The PDK used here is IHP SG13G2 with a modified .lib file: the timing, capacitance and power values were changed, while the .lef, .gds and wire RC files are unchanged. All results below are for the modified .lib, and differ from what the original PDK gives.

--- src/rtl/dot4_pkg.sv ---
// Shared types and constants for the dot4 multiply-accumulate block.
// Holds the FSM encoding, the operand/product widths and the accumulator-width helper.
package dot4_pkg;

    localparam int OPW   = 4;
    localparam int PRODW = 8;

    typedef enum logic [1:0] {
        ST_ACCUM = 2'd0,
        ST_FLUSH = 2'd1,
        ST_DONE  = 2'd2
    } state_e;

    // Wide enough for LEN products of 15*15 without overflow.
    function automatic int acc_width(input int len);
        return PRODW + $clog2(len);
    endfunction

endpackage

--- src/rtl/dot4_mac.sv ---
// Streams LEN operand pairs into an external multiplier and accumulates the products;
// latency 2 edges from the last accept to out_valid; in_ready drops while a result is pending.
module dot4_mac
    import dot4_pkg::*;
#(
    parameter int LEN   = 4,
    parameter int ACC_W = acc_width(LEN)
) (
    input  logic             clk,
    input  logic             rst_n,
    input  logic             clr,
    input  logic             in_valid,
    output logic             in_ready,
    input  logic [OPW-1:0]   in_a,
    input  logic [OPW-1:0]   in_b,
    output logic [OPW-1:0]   mul_a,
    output logic [OPW-1:0]   mul_b,
    input  logic [PRODW-1:0] mul_p,
    output logic             out_valid,
    input  logic             out_ready,
    output logic [ACC_W-1:0] out_sum,
    output logic             busy
);

    localparam int CNT_W = (LEN > 1) ? $clog2(LEN) : 1;
    localparam logic [CNT_W-1:0] CNT_LAST = CNT_W'(LEN - 1);

    state_e           state_q, state_d;
    logic [CNT_W-1:0] count_q, count_d;
    logic [ACC_W-1:0] acc_q, acc_d;
    logic             s1_valid_q, s1_valid_d;
    logic [OPW-1:0]   mul_a_q, mul_a_d;
    logic [OPW-1:0]   mul_b_q, mul_b_d;
    logic             accept;

    assign in_ready  = (state_q == ST_ACCUM);
    assign out_valid = (state_q == ST_DONE);
    assign accept    = in_valid && in_ready;
    assign out_sum   = acc_q;
    assign mul_a     = mul_a_q;
    assign mul_b     = mul_b_q;
    assign busy      = (count_q != '0) || (state_q != ST_ACCUM);

    always_comb begin
        state_d    = state_q;
        count_d    = count_q;
        acc_d      = acc_q;
        s1_valid_d = 1'b0;
        mul_a_d    = mul_a_q;
        mul_b_d    = mul_b_q;

        // Product on mul_p belongs to the pair registered on the previous edge.
        if (s1_valid_q) begin
            acc_d = acc_q + ACC_W'(mul_p);
        end

        if (accept) begin
            mul_a_d    = in_a;
            mul_b_d    = in_b;
            s1_valid_d = 1'b1;
            if (count_q == CNT_LAST) begin
                count_d = '0;
                state_d = ST_FLUSH;
            end else begin
                count_d = count_q + CNT_W'(1);
            end
        end

        case (state_q)
            ST_FLUSH: state_d = ST_DONE;
            ST_DONE: begin
                if (out_ready) begin
                    state_d = ST_ACCUM;
                    acc_d   = '0;
                end
            end
            default: ;
        endcase

        // Abort discards everything in flight but leaves the multiplier operands alone.
        if (clr) begin
            state_d    = ST_ACCUM;
            count_d    = '0;
            acc_d      = '0;
            s1_valid_d = 1'b0;
            mul_a_d    = mul_a_q;
            mul_b_d    = mul_b_q;
        end
    end

    always_ff @(posedge clk or negedge rst_n) begin
        if (!rst_n) begin
            state_q    <= ST_ACCUM;
            count_q    <= '0;
            acc_q      <= '0;
            s1_valid_q <= 1'b0;
            mul_a_q    <= '0;
            mul_b_q    <= '0;
        end else begin
            state_q    <= state_d;
            count_q    <= count_d;
            acc_q      <= acc_d;
            s1_valid_q <= s1_valid_d;
            mul_a_q    <= mul_a_d;
            mul_b_q    <= mul_b_d;
        end
    end

endmodule
--- config.mk ---
export PLATFORM = ihp-sg13g2
export DESIGN_NAME = dot4_mac
export DESIGN_NICKNAME = d
export VERILOG_FILES = /design/src/rtl/dot4_pkg.sv /design/src/rtl/dot4_mac.sv
export SDC_FILE = /design/constraint.sdc
export NUM_CORES = 1
export LEC_CHECK = 0
export BUFFER_PORTS_ARGS = -buffer_cell sg13g2_buf_4
export CAP_MARGIN = 20
export CORE_MARGIN = 18
export CORE_UTILIZATION = 57
export CTS_CLUSTER_DIAMETER = 30
export DETAILED_ROUTE_END_ITERATION = 6
export GPL_TIMING_DRIVEN = 0
export LIB_FILES = /design/modified/sg13g2_stdcell_typ_1p20V_25C.lib
export PLACE_DENSITY = 0.92
export SETUP_SLACK_MARGIN = 0.4
export SLEW_MARGIN = 40
export SYNTH_ARGS = -nofsm -noshare
export SYNTH_HDL_FRONTEND = slang
export SYNTH_SLANG_ARGS = --single-unit
--- constraint.sdc ---
create_clock -name clk -period 3 [get_ports clk]
set_input_delay 0.3 -clock clk [delete_from_list [all_inputs] [get_ports clk]]
set_output_delay 0.3 -clock clk [all_outputs]
set_load 0.02 [all_outputs]
--- ihp-sg13g2_excerpts/config.mk ---
# Excerpt of ihp-sg13g2/config.mk
# The design's config.mk overrides what is set with ?=.
export DONT_USE_CELLS += \
sg13g2_lgcp_1 \
sg13g2_sighold \
sg13g2_slgcp_1 \
sg13g2_dfrbp_2
export IO_PLACER_V ?= Metal2
export IO_PLACER_H ?= Metal3
export MIN_ROUTING_LAYER    ?= Metal2
export MAX_ROUTING_LAYER    ?= Metal5
--- ihp-sg13g2_excerpts/tech.lef ---
# Excerpt of ihp-sg13g2/lef/sg13g2_tech.lef
LAYER Metal2
  TYPE ROUTING ;
  DIRECTION VERTICAL ;
  PITCH 0.48 ;
  WIDTH 0.20 ;
END Metal2
LAYER Metal3
  TYPE ROUTING ;
  DIRECTION HORIZONTAL ;
  PITCH 0.42 ;
  WIDTH 0.20 ;
END Metal3
LAYER Metal4
  TYPE ROUTING ;
  DIRECTION VERTICAL ;
  PITCH 0.48 ;
  WIDTH 0.20 ;
END Metal4
LAYER Metal5
  TYPE ROUTING ;
  DIRECTION HORIZONTAL ;
  PITCH 0.42 ;
  WIDTH 0.20 ;
END Metal5
# Excerpt of ihp-sg13g2/lef/sg13g2_stdcell.lef
SITE CoreSite
  CLASS CORE ;
  SIZE 0.48 BY 3.78 ;
END CoreSite
--- ihp-sg13g2_excerpts/setRC.tcl ---
# Excerpt of ihp-sg13g2/setRC.tcl
# Resistance in kohm and capacitance in pF, per um of wire. Final timing uses extracted values instead.
set_layer_rc -layer Metal2 -resistance 2.53519E-03 -capacitance 1.69121E-04
set_layer_rc -layer Metal3 -resistance 1.54329E-03 -capacitance 1.82832E-04
set_layer_rc -layer Metal4 -resistance 6.31424E-04 -capacitance 1.66454E-04
set_layer_rc -layer Metal5 -resistance 6.84051E-04 -capacitance 8.57431E-05
set_wire_rc -signal -resistance 2.07259E-03 -capacitance 1.73072E-04
set_wire_rc -clock -resistance 2.48603E-03 -capacitance 1.44812E-04
--- ihp-sg13g2_excerpts/modified/cells.lib ---
/* Modified .lib (not the original IHP SG13G2 values) */
/* Excerpt of the modified library that the flow read. It holds, for a selection of cell families,
   the type with the most total area after synthesis (run 1). It also covers part of the worst setup
   path after synthesis (run 1). Delay tables are given for some arcs of that path, cut to the rows
   and columns near its slews and loads. Of an arc's conditions, only those that set its delay on
   the path are kept. The other tables are samples, cut to their first index points. Everything else
   is left out. */
/* /design/modified/sg13g2_stdcell_typ_1p20V_25C.lib (modified) */
library (sg13g2_stdcell_typ_1p20V_25C) {
  delay_model : table_lookup;
  capacitive_load_unit (1,pf);
  leakage_power_unit : "1pW";
  time_unit : "1ns";
  voltage_unit : "1V";
  nom_voltage : 1.2;
  power_lut_template (POWER_7x7ds1) {
    variable_1 : input_transition_time;
    variable_2 : total_output_net_capacitance;
  }
  lu_table_template (TIMING_DELAY_7x7ds1) {
    variable_1 : input_net_transition;
    variable_2 : total_output_net_capacitance;
  }
  power_lut_template (passive_POWER_7x1ds1) {
    variable_1 : input_transition_time;
  }
  cell (sg13g2_a21oi_1) {
    area : 9.072;
    cell_leakage_power : 52.6594;
    pin (Y) {
      direction : "output";
      function : "!((A1*A2)+B1)";
      max_capacitance : 0.3;
      timing () {
        related_pin : "A1";
        timing_sense : negative_unate;
        timing_type : combinational;
        cell_rise (TIMING_DELAY_7x7ds1) {
          index_1 ("0.0186, 0.0966");
          index_2 ("0.001, 0.0234, 0.039");
          values ( \
            "0.0342444, 0.130453, 0.196177", \
            "0.0530329, 0.154148, 0.220182" \
          );
        }
      }
    }
    pin (A1) {
      direction : "input";
      capacitance : 0.00319476;
    }
    pin (A2) {
      direction : "input";
      capacitance : 0.00323246;
    }
    pin (B1) {
      direction : "input";
      capacitance : 0.00305099;
    }
  }
  cell (sg13g2_and3_1) {
    area : 12.7008;
    cell_leakage_power : 65.9979;
    pin (X) {
      direction : "output";
      function : "(A*B*C)";
      max_capacitance : 0.3;
      timing () {
        related_pin : "A";
        timing_sense : positive_unate;
        timing_type : combinational;
        cell_rise (TIMING_DELAY_7x7ds1) {
          index_1 ("0.0186, 0.0966, 0.174");
          index_2 ("0.001, 0.0234");
          values ( \
            "0.0629303, 0.115856", \
            "0.08519, 0.138473", \
            "0.101394, 0.155751" \
          );
        }
      }
    }
    pin (A) {
      direction : "input";
      capacitance : 0.00243429;
    }
    pin (B) {
      direction : "input";
      capacitance : 0.00241383;
    }
    pin (C) {
      direction : "input";
      capacitance : 0.00242158;
    }
  }
  cell (sg13g2_buf_1) {
    area : 7.2576;
    cell_leakage_power : 95.9758;
    pin (X) {
      direction : "output";
      function : "A";
      max_capacitance : 0.3;
      timing () {
        related_pin : "A";
        timing_sense : positive_unate;
        timing_type : combinational;
        cell_rise (TIMING_DELAY_7x7ds1) {
          index_1 ("0.0186, 0.0966");
          index_2 ("0.001, 0.0234, 0.039");
          values ( \
            "0.0392637, 0.0910989, 0.125524", \
            "0.0655497, 0.11789, 0.152371" \
          );
        }
      }
    }
    pin (A) {
      direction : "input";
      capacitance : 0.00187861;
    }
  }
  cell (sg13g2_dfrbpq_1) {
    area : 48.9888;
    cell_leakage_power : 352.256;
    pin (Q) {
      direction : "output";
      function : "IQ";
      max_capacitance : 0.3;
      timing () {
        related_pin : "CLK";
        timing_sense : non_unate;
        timing_type : rising_edge;
        cell_rise (TIMING_DELAY_7x7ds1) {
          index_1 ("0.0186, 0.0966");
          index_2 ("0.001, 0.0234, 0.039");
          values ( \
            "0.142244, 0.201616, 0.241034", \
            "0.176434, 0.236329, 0.275852" \
          );
        }
      }
    }
    pin (CLK) {
      direction : "input";
      capacitance : 0.00271429;
      internal_power () {
        rise_power (passive_POWER_7x1ds1) {
          index_1 ("0.0186, 0.0966, 0.174");
          values ( \
            "0.0122619, 0.0118332, 0.0118625" \
          );
        }
      }
    }
    pin (D) {
      direction : "input";
      capacitance : 0.00139123;
    }
    pin (RESET_B) {
      direction : "input";
      capacitance : 0.00498493;
    }
    ff (IQ,IQN) {
      clear : "RESET_B'";
      clocked_on : "CLK";
      next_state : "D";
    }
  }
  cell (sg13g2_inv_1) {
    area : 5.4432;
    cell_leakage_power : 44.7323;
    pin (Y) {
      direction : "output";
      function : "!(A)";
      max_capacitance : 0.3;
      timing () {
        related_pin : "A";
        timing_sense : negative_unate;
        timing_type : combinational;
        cell_rise (TIMING_DELAY_7x7ds1) {
          index_1 ("0.0186, 0.0966, 0.174");
          index_2 ("0.001, 0.0234, 0.039");
          values ( \
            "0.0224155, 0.0925376, 0.139669", \
            "0.0434184, 0.138843, 0.187853", \
            "0.0539106, 0.175523, 0.230248" \
          );
        }
      }
    }
    pin (A) {
      direction : "input";
      capacitance : 0.00240866;
    }
  }
  cell (sg13g2_mux2_1) {
    area : 18.144;
    cell_leakage_power : 118.243;
    pin (X) {
      direction : "output";
      function : "(!S*A0)+(S*A1)";
      max_capacitance : 0.3;
      timing () {
        related_pin : "S";
        timing_sense : negative_unate;
        timing_type : combinational;
        when : "(A0 * !A1)";
        cell_rise (TIMING_DELAY_7x7ds1) {
          index_1 ("0.0186, 0.0966");
          index_2 ("0.001, 0.0234");
          values ( \
            "0.127118, 0.203284", \
            "0.163749, 0.24003" \
          );
        }
      }
      internal_power () {
        related_pin : "S";
        rise_power (POWER_7x7ds1) {
          index_1 ("0.0186, 0.0966");
          index_2 ("0.001, 0.0234");
          values ( \
            "0.0112552, 0.0117271", \
            "0.0111419, 0.0115899" \
          );
        }
      }
    }
    pin (A0) {
      direction : "input";
      capacitance : 0.00208541;
    }
    pin (A1) {
      direction : "input";
      capacitance : 0.00216346;
    }
    pin (S) {
      direction : "input";
      capacitance : 0.00378773;
    }
  }
  cell (sg13g2_nand2_1) {
    area : 7.2576;
    cell_leakage_power : 34.1232;
    pin (Y) {
      direction : "output";
      function : "!(A*B)";
      max_capacitance : 0.3;
    }
    pin (A) {
      direction : "input";
      capacitance : 0.00274163;
    }
    pin (B) {
      direction : "input";
      capacitance : 0.00282921;
    }
  }
  cell (sg13g2_nand3_1) {
    area : 9.072;
    pin (Y) {
      direction : "output";
      function : "!(A*B*C)";
      max_capacitance : 0.3;
      timing () {
        related_pin : "C";
        timing_sense : negative_unate;
        timing_type : combinational;
        cell_rise (TIMING_DELAY_7x7ds1) {
          index_1 ("0.0186, 0.0966");
          index_2 ("0.001, 0.0234, 0.039");
          values ( \
            "0.0364085, 0.111237, 0.161752", \
            "0.0716342, 0.161927, 0.213492" \
          );
        }
      }
    }
    pin (A) {
      direction : "input";
      capacitance : 0.00273578;
    }
    pin (B) {
      direction : "input";
      capacitance : 0.00285902;
    }
    pin (C) {
      direction : "input";
      capacitance : 0.00283021;
    }
  }
  cell (sg13g2_nand3b_1) {
    area : 12.7008;
    pin (Y) {
      direction : "output";
      function : "!(!A_N*B*C)";
      max_capacitance : 0.3;
      timing () {
        related_pin : "B";
        timing_sense : negative_unate;
        timing_type : combinational;
        cell_fall (TIMING_DELAY_7x7ds1) {
          index_1 ("0.0186, 0.0966");
          index_2 ("0.001, 0.0234");
          values ( \
            "0.0652285, 0.223207", \
            "0.0939924, 0.262089" \
          );
        }
      }
    }
    pin (A_N) {
      direction : "input";
      capacitance : 0.00211143;
    }
    pin (B) {
      direction : "input";
      capacitance : 0.00282444;
    }
    pin (C) {
      direction : "input";
      capacitance : 0.00284035;
    }
  }
  cell (sg13g2_nor2_1) {
    area : 7.2576;
    cell_leakage_power : 32.3402;
    pin (Y) {
      direction : "output";
      function : "!(A+B)";
      max_capacitance : 0.3;
      timing () {
        related_pin : "B";
        timing_sense : negative_unate;
        timing_type : combinational;
        cell_fall (TIMING_DELAY_7x7ds1) {
          index_1 ("0.0186, 0.0966");
          index_2 ("0.001, 0.0234");
          values ( \
            "0.023255, 0.078165", \
            "0.0457883, 0.126968" \
          );
        }
      }
      internal_power () {
        related_pin : "B";
        rise_power (POWER_7x7ds1) {
          index_1 ("0.0186, 0.0966, 0.174");
          index_2 ("0.001, 0.0234, 0.039");
          values ( \
            "0.00264085, 0.00313479, 0.00313775", \
            "0.00254223, 0.00283533, 0.00287733", \
            "0.0027244, 0.00280918, 0.00283169" \
          );
        }
      }
    }
    pin (A) {
      direction : "input";
      capacitance : 0.0026758;
    }
    pin (B) {
      direction : "input";
      capacitance : 0.00256877;
    }
  }
  cell (sg13g2_nor4_2) {
    area : 21.7728;
    pin (Y) {
      direction : "output";
      function : "!(A+B+C+D)";
      max_capacitance : 0.6;
      timing () {
        related_pin : "A";
        timing_sense : negative_unate;
        timing_type : combinational;
        cell_rise (TIMING_DELAY_7x7ds1) {
          index_1 ("0.0186, 0.0966");
          index_2 ("0.001, 0.0468, 0.078");
          values ( \
            "0.117876, 0.409281, 0.604724", \
            "0.14486, 0.436847, 0.632992" \
          );
        }
      }
    }
    pin (A) {
      direction : "input";
      capacitance : 0.00506781;
    }
    pin (B) {
      direction : "input";
      capacitance : 0.0050311;
    }
    pin (C) {
      direction : "input";
      capacitance : 0.00499141;
    }
    pin (D) {
      direction : "input";
      capacitance : 0.00486989;
    }
  }
  cell (sg13g2_o21ai_1) {
    area : 9.072;
    cell_leakage_power : 105.111;
    pin (Y) {
      direction : "output";
      function : "!((A1+A2)*B1)";
      max_capacitance : 0.3;
      timing () {
        related_pin : "A1";
        timing_sense : negative_unate;
        timing_type : combinational;
        cell_fall (TIMING_DELAY_7x7ds1) {
          index_1 ("0.0966, 0.174, 0.3294");
          index_2 ("0.001, 0.0234");
          values ( \
            "0.0688195, 0.165962", \
            "0.0844928, 0.19392", \
            "0.104782, 0.239276" \
          );
        }
      }
    }
    pin (A1) {
      direction : "input";
      capacitance : 0.00310183;
    }
    pin (A2) {
      direction : "input";
      capacitance : 0.00307335;
    }
    pin (B1) {
      direction : "input";
      capacitance : 0.00295286;
    }
  }
  cell (sg13g2_or2_1) {
    area : 9.072;
    cell_leakage_power : 65.4901;
    pin (X) {
      direction : "output";
      function : "(A+B)";
      max_capacitance : 0.3;
      timing () {
        related_pin : "A";
        timing_sense : positive_unate;
        timing_type : combinational;
        cell_rise (TIMING_DELAY_7x7ds1) {
          index_1 ("0.0186, 0.0966, 0.174");
          index_2 ("0.001, 0.0234");
          values ( \
            "0.0670764, 0.145586", \
            "0.111301, 0.190433", \
            "0.139821, 0.219988" \
          );
        }
      }
    }
    pin (A) {
      direction : "input";
      capacitance : 0.00187625;
    }
    pin (B) {
      direction : "input";
      capacitance : 0.00174581;
    }
  }
  cell (sg13g2_xor2_1) {
    area : 14.5152;
    cell_leakage_power : 110.89;
    pin (X) {
      direction : "output";
      function : "(A^B)";
      max_capacitance : 0.3;
      timing () {
        related_pin : "A";
        timing_sense : non_unate;
        timing_type : combinational;
        cell_rise (TIMING_DELAY_7x7ds1) {
          index_1 ("0.0186, 0.0966");
          index_2 ("0.001, 0.0234");
          values ( \
            "0.0581389, 0.18876", \
            "0.0864662, 0.221529" \
          );
        }
      }
    }
    pin (A) {
      direction : "input";
      capacitance : 0.00511329;
    }
    pin (B) {
      direction : "input";
      capacitance : 0.00457069;
    }
  }
}
(results with the modified .lib)
* Cells and area after synthesis (run 1), for the excerpt's cell types
Instances and area:
- dfrbpq_1 | count 23, area of all instances 1126.7 µm²
- mux2_1 | count 11, area of all instances 199.6 µm²
- nor2_1 | count 17, area of all instances 123.4 µm²
- a21oi_1 | count 12, area of all instances 108.9 µm²
- xor2_1 | count 7, area of all instances 101.6 µm²
- nand2_1 | count 12, area of all instances 87.1 µm²
- o21ai_1 | count 8, area of all instances 72.6 µm²
- nand3_1 | count 7, area of all instances 63.5 µm²
- nand3b_1 | count 4, area of all instances 50.8 µm²
- inv_1 | count 7, area of all instances 38.1 µm²
- buf_1 | count 4, area of all instances 29.0 µm²
- and3_1 | count 2, area of all instances 25.4 µm²
- nor4_2 | count 1, area of all instances 21.8 µm²
- or2_1 | count 2, area of all instances 18.1 µm²
- types not in the excerpt (13) | count 33, area of all instances 370.1 µm²
- all cells | count 150, area of all instances 2436.7 µm²

* Cell delays on the worst setup path before layout (run 1)
Ideal clock, no wire load.
Launch: kind input-to-reg, input arrival 0.3000 ns
Arcs:
- nor2_1 | pins B->Y, transitions rise->fall, input transition 0.0000 ns, load capacitance 0.0051 pF, cell delay 0.0268 ns, output arrival 0.3268 ns
- nor4_2 | pins A->Y, transitions fall->rise, input transition 0.0467 ns, load capacitance 0.0149 pF, cell delay 0.2159 ns, output arrival 0.5427 ns
- o21ai_1 | pins A1->Y, transitions rise->fall, input transition 0.1976 ns, load capacitance 0.0090 pF, cell delay 0.1282 ns, output arrival 0.6709 ns
- nand3_1 | pins C->Y, transitions fall->rise, input transition 0.0856 ns, load capacitance 0.0029 pF, cell delay 0.0742 ns, output arrival 0.7451 ns
- nand3b_1 | pins B->Y, transitions rise->fall, input transition 0.0521 ns, load capacitance 0.0038 pF, cell delay 0.0976 ns, output arrival 0.8426 ns
- mux2_1 | pins S->X, transitions fall->rise, input transition 0.0717 ns, load capacitance 0.0014 pF, cell delay 0.1534 ns, output arrival 0.9960 ns
End of the path: arrival time 0.9960 ns, required time 2.8918 ns, setup slack 1.8958 ns

(results with the modified .lib)
==> results of run 1 <==
logic make-up after synthesis:
logic type / synth area share
AOI/OAI and AO/OA: 0.110
buffers and inverters: 0.0387
DFF: 0.462
and+or+nand+nor: 0.241
xor gates and xnor gates: 0.0655
muxes: 0.0819
cells in the mapped netlist (all sizes together):
cell | n | area share
buf | 7 | 0.023
nor4 | 1 | 0.0089
dfrbpq | 23 | 0.46
or3 | 1 | 0.0052
and4 | 1 | 0.0060
nand4 | 5 | 0.022
nand2 | 12 | 0.036
xor2 | 7 | 0.042
or2 | 2 | 0.0074
nor2 | 18 | 0.055
nand3b | 4 | 0.021
nand2b | 3 | 0.011
a21oi | 12 | 0.045
a21o | 4 | 0.021
nor3 | 6 | 0.022
and3 | 2 | 0.010
nand3 | 7 | 0.026
o21ai | 8 | 0.030
a221oi | 1 | 0.0060
or4 | 1 | 0.0060
mux2 | 11 | 0.082
xnor2 | 4 | 0.024
nor2b | 1 | 0.0037
a22oi | 2 | 0.0089
inv | 7 | 0.016
cells in the final DEF (no fill, tap or decap), drive strengths merged:
cell type	instances
buf	59
dfrbpq	23
nor2	18
nand2	12
a21oi	12
mux2	11
o21ai	8
inv	7
nand3	7
xor2	7
nor3	6
nand4	5
a21o	4
nand3b	4
xnor2	4
nand2b	3
or2	2
and3	2
a22oi	2
nor2b	1
a221oi	1
nor4	1
and4	1
or4	1
or3	1
sequential cells by signal, summed over array words and instances, names as in the netlist:
| register | flops |
|---|---|
| mul_a | 4 |
| out_sum | 10 |
| count_q | 2 |
| state_q | 2 |
| mul_b | 4 |
| s1_valid_q | 1 |
layer usage:
metal   wire [um]  vias to the layer above
Metal5         21                        -
Metal1          -                      647
Metal3       2110                       52
Metal4        273                        3
Metal2       2880                      538
report_power, final:
group	switching, mW	total, mW	internal [mW]
Sequential	0.0162	0.514	0.498
Clock	0.0633	0.110	0.0468
Combinational	0.0639	0.153	0.0891
area by class of cell:
| cell class | count | area (sq um) |
|---|---|---|
| Sequential cell | 23 | 1130 |
| Multi-Input combinational cell | 113 | 1220 |
| Timing Repair Buffer | 46 | 617 |
| Inverter | 7 | 38.1 |
| Buffer | 7 | 56.2 |
| Fill cell | 184 | 1050 |
| Clock buffer | 6 | 59.9 |
final timing paths:
kind | slack [ns] | startpoint | cells after the start | endpoint
worst max-delay path | 1.78 | out_sum[2] | 6 | out_sum[8]
worst min-delay path | 0.26 | clr | 2 | state_q[0]
max in group asynchronous | 2.07 | rst_n | 4 | mul_b[2]
worst max register to register | 1.78 | out_sum[2] | 6 | out_sum[8]
min in group asynchronous | 0.30 | rst_n | 1 | out_sum[9]
worst min register to register | 0.30 | state_q[0] | 2 | state_q[1]
per-stage QoR:
| stage | worst slack, ns | util |
|---|---|---|
| 6_report | 1.78 | 0.748 |
| 3_5_place_dp | 1.68 | 0.733 |
| 3_3_place_gp | 1.74 | 0.721 |
| 5_1_grt | 1.70 | 0.748 |
| 4_1_cts | 1.80 | 0.748 |
| 2_1_floorplan | 1.90 | - |
==> results.ini, run 1 <==
[sta]
finalMaxSlewViolations = 0
hold_viol_final = 0
finalSetupTns_ns = 0
setup_violations = 0
tightest_slew_ns = 0.251
period_minus_slack_ns = 1.22
drv_fanout = 0
rsz0062_at_grt = false
min_period_over_period = 0.406
fmax_ghz = 0.820
fin_worst_skew_ns = 0.00361
slew_headroom = 0.900
hold_slack_ns = 0.263

[routing]
wire_per_inst_um = 26.1
drt_iter0_markers = 90
dr.pass1.iters = 4
routed_via_density = 6.14
drtAntennaViolNets = 0
vias = 1240
drc = 0
routed_wl_um = 5280

[cts]
cts_tree = built
clk_pin_slew_worst_paths_ns = 0.05
clk_root_buffer_cell = buf_2
numCtsBuffers = 5
insertion_delay_ns = 0.15
post_cts_resized = 0
cts_max_path_buffers = 2
htreeDepth = 2
clock_sinks = 23
postCtsSetupBuffers = 0
hold_buffers = 0

[grt]
grt_pass1_wl_um = 8350
grt_max_degree = 9
antenna_found_initial = 0
grt_pass1_vias = 1251
track_usage = 0.0738
metal2_usage = 0.205
overflow = 0
use_metal3 = 0.104
top_usage_layer = Metal2
metal4_usage = 0.000939

[floorplan]
die_area_sq_um = 10300
dieHeight_um = 101
pin_count = 42
start_util = 0.585
nWellTaps = 0
die_w_um = 101
rows = 17
coreArea_sq_um = 4160

[place]
placedCellCount = 196
numPortBuffers = 39
place_congestion = 0.553
hpwlAfterDp_um = 4330
place_area_sq_um = 3050

[setup_path]
critPathSlowestCell = nor4_2
critPathMaxFanout = 6
startpoint_type = flop
worstSetupPathType = reg -> reg
critPathMaxStageDelay_ns = 0.26
crit_path_frequent_cell = o21ai_1
required_ns = 3.03
crit_family = simple AND/OR/NAND/NOR gates
path_cells = nor2_2 > nor4_2 > o21ai_1 > a22oi_1 > mux2_1 > o21ai_1
crit_buf_inv = 0
crit_path_end_kind = flop
critical_path_arrival_ns = 1.25

[cells_and_area]
fin_cells = 202
fin_nets = 224
stdcell_area_sq_um = 3110
layout-drive-gt1-share = 0.248
syn_to_final_growth_pct = 27.8
antenna_cells = 0

[power_and_ir_drop]
pwr_density_cell_nw_per_um2 = 250
vdd_drop_max_mv = 2.37
p_total_mw = 0.777
p_leak_nw = 61.8

[min_path]
hp-class = in -> reg

[synthesis]
synth_seq_cells = 23
synth_warnings = 1
synth_nets = 171
syn_area_per_cell_sq_um = 16.2
synth.distinct_cells = 27
synthCells = 150
synth_area_sq_um = 2440
seq_area_frac_synth = 0.462

[run_status]
outcome = finished, final reports clean

[job]
max_cap_viol_count = 0

No activity file was read; power rests on OpenSTA's default activity.
==> run 2, diff against run 1 <==
CORE_UTILIZATION = 48   (was 57)
PLACE_DENSITY = 0.83   (was 0.92)
clock period = 1.05 ns   (was 3 ns; I/O delays follow)
(results with the modified .lib)
==> run 2 against run 1 <==
  * The run now ends with setup timing unresolved
  * Core utilization rose by 1.4 points
  * Combinational power rose to 3.5 times the previous value
  * Flip-flop and latch count did not move
  * Fmax rose by 14%
  * Clock power rose to 4.0 times the previous value
  * Die area rose by 12%
  * Non-clock buffer count rose by 28
==> results.ini, run 2 (synthesized netlist as in run 1, its figures left out) <==
[sta]
fmax_ghz = 0.936  ; +14%
finalSetupTns_ns = -0.0227  ; -0.0227 ns
hold_viol_final = 0  ; unchanged
fin_worst_skew_ns = 0.00541  ; +0.00180 ns
rsz0062_at_grt = true
timing.final.ws_setup_ns = -0.0184  ; -1.80 ns
min_period_over_period = 1.02  ; +0.611
tightest_slew_ns = 0.180  ; -0.0708 ns
slew_headroom = 0.928  ; +0.0282
period_minus_slack_ns = 1.07  ; -0.151 ns
finalMaxSlewViolations = 0  ; unchanged
drv_fanout = 0  ; unchanged
setup_violations = 2  ; +2

[floorplan]
die_area_sq_um = 11500  ; +12%
coreArea_sq_um = 4800  ; +15%
nWellTaps = 0  ; unchanged
start_util = 0.508  ; -0.0776
dieHeight_um = 107  ; +5.8%
die_w_um = 107  ; +5.8%
pin_count = 42  ; unchanged
rows = 18  ; +1

[grt]
grt_max_degree = 9  ; unchanged
grt_pass1_vias = 1388  ; +11%
antenna_found_initial = 0  ; unchanged
overflow = 0  ; unchanged
grt_pass1_wl_um = 9120  ; +9.2%
track_usage = 0.0746  ; +0.000760

[setup_path]
r2r_end = out_sum[7]
critPathLaunch = out_sum[5]
startpoint_type = flop
rr_worst_depth = 8  ; +2
rrSetupSlack_ns = -0.02  ; -1.80 ns
critPathMaxFanout = 4  ; -2
critical_path_arrival_ns = 1.11  ; -0.14 ns
worstSetupPathType = reg -> reg
required_ns = 1.10  ; -1.93 ns
cp-endpoint = out_sum[7]
timing.rr.start = out_sum[5]
crit_path_end_kind = flop

[power_and_ir_drop]
pwr_density_cell_nw_per_um2 = 669  ; +170%
p_leak_nw = 78.8  ; +27%
vdd_drop_max_mv = 8.58  ; +260%

[routing]
routed_via_density = 6.16  ; +0.27%
wl_metal4_um = 405  ; +48%
vias = 1428  ; +15%
routed_wl_um = 6040  ; +14%
dr_wl_metal3_um = 2450  ; +16%
wire_per_inst_um = 26.0  ; -0.49%
dr.pass1.iters = 4  ; unchanged
drtAntennaViolNets = 0  ; unchanged
drt_iter0_markers = 119  ; +32%
drt-metal2-wl_um = 3190  ; +11%
drc = 0  ; unchanged

[cells_and_area]
syn_to_final_growth_pct = 50.1
final_util = 0.762  ; +0.0142
layout-drive-gt1-share = 0.392  ; +0.145
final_cell_mix = buf_4, buf_1, nor2_1, dfrbpq_1, buf_2
final_common_cell = buf_4
fin_nets = 252  ; +13%
antenna_cells = 0  ; unchanged
largest_reg_flops = 10  ; unchanged

[place]
numPortBuffers = 39  ; unchanged
hpwlAfterDp_um = 4210  ; -2.8%
place_congestion = 0.556  ; +0.63%

[cts]
htreeDepth = 2  ; unchanged
clk_pin_slew_worst_paths_ns = 0.04  ; about the same
cts_tree = built
clk_root_buffer_cell = buf_4
insertion_delay_ns = 0.15  ; about the same
clock_sinks = 23  ; unchanged
numCtsBuffers = 5  ; unchanged
cts_max_path_buffers = 2  ; unchanged

[job]
max_cap_viol_count = 0  ; unchanged

[run_status]
violations = setup timing
outcome = complete, but fails checks

[min_path]
hp-class = in -> reg
worstHoldPathCells = 2  ; unchanged

-- run 2: changes by cell type in the layout (fill, tap and decap cells not counted), moves of 4 or more --
cell / previous run / this run
buf_1: 11 / 24
dfrbpq_1: 23 / 13
dfrbpq_2: 0 / 10
buf_8: 0 / 8
buf_2: 8 / 12
nor2_1: 17 / 13
nor2_2: 1 / 5
-- run 2: metal layers --
metal / GRT usage / part of all wire / up-vias
Metal1: - / - / 706
Metal2: 0.204 / 0.53 / 650
Metal3: 0.102 / 0.41 / 72
Metal4: 0.00644 / 0.067 / 0
Metal5: 0 / 0 / -
-- run 2: worst max-delay path: stages (launching register included) --
cell      delay, ns
dfrbpq_2       0.17
buf_8          0.06
xnor2_1        0.10
nor3_1         0.14
o21ai_1        0.11
buf_1          0.07
a21oi_1        0.05
nand3b_1       0.09
mux2_1         0.18
-- run 2: cell type report --
class,instances,area (sq um)
sequential,23,1140
multi-input combinational,113,1280
buffer,7,105
timing repair buffer,74,980
fill,183,1140
clock buffer,8,102
inverter,7,50.8
-- run 2: metrics by stage --
stage          setup slack (ns)  total power [mW]  instances  instance area, sq um  hold slack (ns)
2_1_floorplan            0.0477              1.73        150                  2490            0.149
3_3_place_gp            -0.0231              1.91        189                  3050            0.222
3_5_place_dp            -0.0612              1.93        196                  3100            0.226
4_1_cts                  0.0107              2.41        222                  3480           0.0676
5_1_grt                 -0.0697              2.53        232                  3660           0.0699
6_report                -0.0184              2.45        232                  3660           0.0771
-- run 2: how the worst min path moves through the flow --
stage                     startpoint    endpoint  slack (ns)
after floorplan                  clr  state_q[0]        0.15
after global placement           clr  state_q[0]        0.22
after detailed placement         clr  state_q[0]        0.23
after CTS                        clr  state_q[0]        0.07
after global routing             clr  state_q[0]        0.07
final                            clr  state_q[0]        0.08
-- run 2: report_power, final --
part / internal [mW] / total (mW) / switching [mW]
clock network: 0.239 / 0.439 / 0.201
registers: 1.44 / 1.48 / 0.0428
logic: 0.321 / 0.529 / 0.208
-- run 2: what timing repair did --
| item | 4_1_cts | 5_1_grt |
|---|---|---|
| resized for setup | 32 | 14 |
| endpoints found under the setup margin | 32 | 25 |
| hold buffers | 0 | 0 |
| setup buffers | 18 | 10 |
| pin swaps | 20 | 18 |
| hold endpoints to repair | 0 | 0 |
| cloned | 0 | 0 |
==> run 3, diff against run 2 <==
REMOVE_ABC_BUFFERS = 1   (was not set)
(results with the modified .lib)
==> run 3 against run 2 <==
  * The run still ends with setup timing unresolved
  * Die area did not move
  * Fmax rose by 0.37%
  * Non-clock buffer count rose by 1
==> results.ini, run 3 (synthesized netlist as in run 1, its figures left out) <==
[routing]
drt-metal2-wl_um = 3140  ; -1.3%
dr.pass1.iters = 5  ; +1
drc = 0  ; unchanged
wire_per_inst_um = 26.0  ; about the same
dr_wl_metal3_um = 2480  ; +1.2%
top_layer_used = Metal5
routed_via_density = 6.13  ; -0.48%
drtAntennaViolNets = 0  ; unchanged
routed_wl_um = 6010  ; -0.45%
vias = 1415  ; -0.91%
drt_iter0_markers = 127  ; +6.7%
wl_metal4_um = 376  ; -7.2%

[place]
hpwlAfterDp_um = 3880  ; -7.7%
numPortBuffers = 41  ; +5.1%
dp_slack_ns = -0.0881  ; -0.0269 ns
place_congestion = 0.522  ; -6.1%
placedCellCount = 194  ; -1.0%

[cts]
cts_max_path_buffers = 2  ; unchanged
clk_pin_slew_worst_paths_ns = 0.03  ; about the same
clk_root_buffer_cell = buf_4
clock_sinks = 23  ; unchanged
cts_tree = built
hold_buffers = 0  ; unchanged
insertion_delay_ns = 0.15  ; about the same
htreeDepth = 2  ; unchanged
numCtsBuffers = 5  ; unchanged

[run_status]
violations = setup timing
outcome = complete, but fails checks

[cells_and_area]
fin_cells = 231  ; -0.43%
syn_to_final_growth_pct = 51.7
largest_reg_flops = 10  ; unchanged
antenna_cells = 0  ; unchanged
seq_area_sq_um = 1140  ; unchanged
multi_input_area_sq_um = 1280  ; unchanged
fill_cells = 180  ; -1.6%
final_cell_mix = buf_4, buf_1, nor2_1
final_common_cell = buf_4
fin_nets = 253  ; +0.40%
layout-drive-gt1-share = 0.411  ; +0.0190

[grt]
overflow = 0  ; unchanged
grt_pass1_vias = 1348  ; -2.9%
antenna_found_initial = 0  ; unchanged
track_usage = 0.0729  ; -0.00167
grt_pass1_wl_um = 8850  ; -3.0%
grt_max_degree = 9  ; unchanged

[sta]
timing.final.ws_setup_ns = -0.0145  ; +0.00392 ns
finalMaxSlewViolations = 0  ; unchanged
rsz0062_at_grt = true
fin_worst_skew_ns = 0.00247  ; -0.00294 ns
slew_headroom = 0.926  ; -0.00170
hold_slack_ns = 0.0742  ; -0.00285 ns
setup_violations = 2  ; unchanged
drv_fanout = 0  ; unchanged
min_period_over_period = 1.01  ; -0.00374
fmax_ghz = 0.939  ; +0.37%
tightest_slew_ns = 0.185  ; +0.00425 ns
hold_viol_final = 0  ; unchanged
period_minus_slack_ns = 1.06  ; -0.00392 ns

[floorplan]
coreArea_sq_um = 4800  ; unchanged
die_w_um = 107  ; unchanged
dieHeight_um = 107  ; unchanged
nWellTaps = 0  ; unchanged
rows = 18  ; unchanged
die_area_sq_um = 11500  ; unchanged
pin_count = 42  ; unchanged
start_util = 0.508  ; unchanged

[setup_path]
crit_family = simple AND/OR/NAND/NOR gates
worstSetupPathType = reg -> reg
required_ns = 1.09  ; about the same
crit_path_end_kind = flop
critPathMaxStageDelay_ns = 0.18  ; about the same
critical_path_arrival_ns = 1.11  ; about the same
path_cells = a22oi_1 > nor4_2 > o21ai_1 > buf_1 > a21oi_1 > nand3b_1 > mux2_1
critPathSlowestCell = dfrbpq_2
crit_buf_inv = 1  ; -1
startpoint_type = flop
critPathMaxFanout = 3  ; -1

[job]
max_cap_viol_count = 0  ; unchanged

[power_and_ir_drop]
p_leak_nw = 79.0  ; +0.29%
pwr_density_cell_nw_per_um2 = 655  ; -2.1%
vdd_drop_max_mv = 9.60  ; +12%

[min_path]
hp-class = in -> reg

[run 3: cell count changes in the layout (fill, tap and decap cells not counted), sizes merged]
cell,before,now
buf,89,88
[run 3: layout make-up]
| type | count | area share |
|---|---|---|
| repair buffers | 82 | 0.310 |
| inverters | 7 | 0.0123 |
| multi-input cells | 113 | 0.345 |
| clock buffers | 6 | 0.0236 |
| flip-flops and latches | 23 | 0.310 |
[run 3: path summary, 6_finish.rpt]
path,endpoint,from,slack (ns),cells past startpoint
worst min register to register,state_q[1],state_q[0],0.28,2
max in group asynchronous,mul_a[3],rst_n,0.51,3
worst max-delay path,out_sum[7],out_sum[1],-0.01,7
min in group asynchronous,out_sum[7],rst_n,0.11,1
worst min-delay path,state_q[0],clr,0.07,2
worst max register to register,out_sum[7],out_sum[1],-0.01,7
[run 3: power by group]
part | internal (mW) | switching, mW | total (mW)
clock network | 0.216 | 0.188 | 0.405
logic | 0.331 | 0.210 | 0.541
registers | 1.44 | 0.0401 | 1.48
[run 3: routing by layer]
layer | track usage | up-vias
Metal5 | 0 | -
Metal4 | 0.00644 | 3
Metal3 | 0.104 | 59
Metal2 | 0.192 | 645
Metal1 | - | 708
[run 3: timing repair]
action / in CTS / in global routing
pin swaps: 23 / 14
resized for setup: 34 / 31
setup buffers: 21 / 10
endpoints found under the setup margin: 25 / 27
cloned: 0 / 0
[run 3: stage by stage]
step | cell area [sq um] | power (mW) | utilization | setup TNS, ns
floorplan | 2380 | 1.71 | - | -0.0431
global placement | 2980 | 1.89 | 0.620 | -0.200
detailed placement | 3050 | 1.92 | 0.635 | -0.262
CTS | 3420 | 2.38 | 0.713 | 0
global route | 3700 | 2.51 | 0.770 | -0.219
finish | 3700 | 2.42 | 0.770 | -0.0273
[run 3: worst register-to-register path, stage delays in order (launching register included)]
cell      delay, ns
dfrbpq_2       0.18
a22oi_1        0.06
nor4_2         0.18
o21ai_1        0.13
buf_1          0.08
a21oi_1        0.06
nand3b_1       0.10
mux2_1         0.18
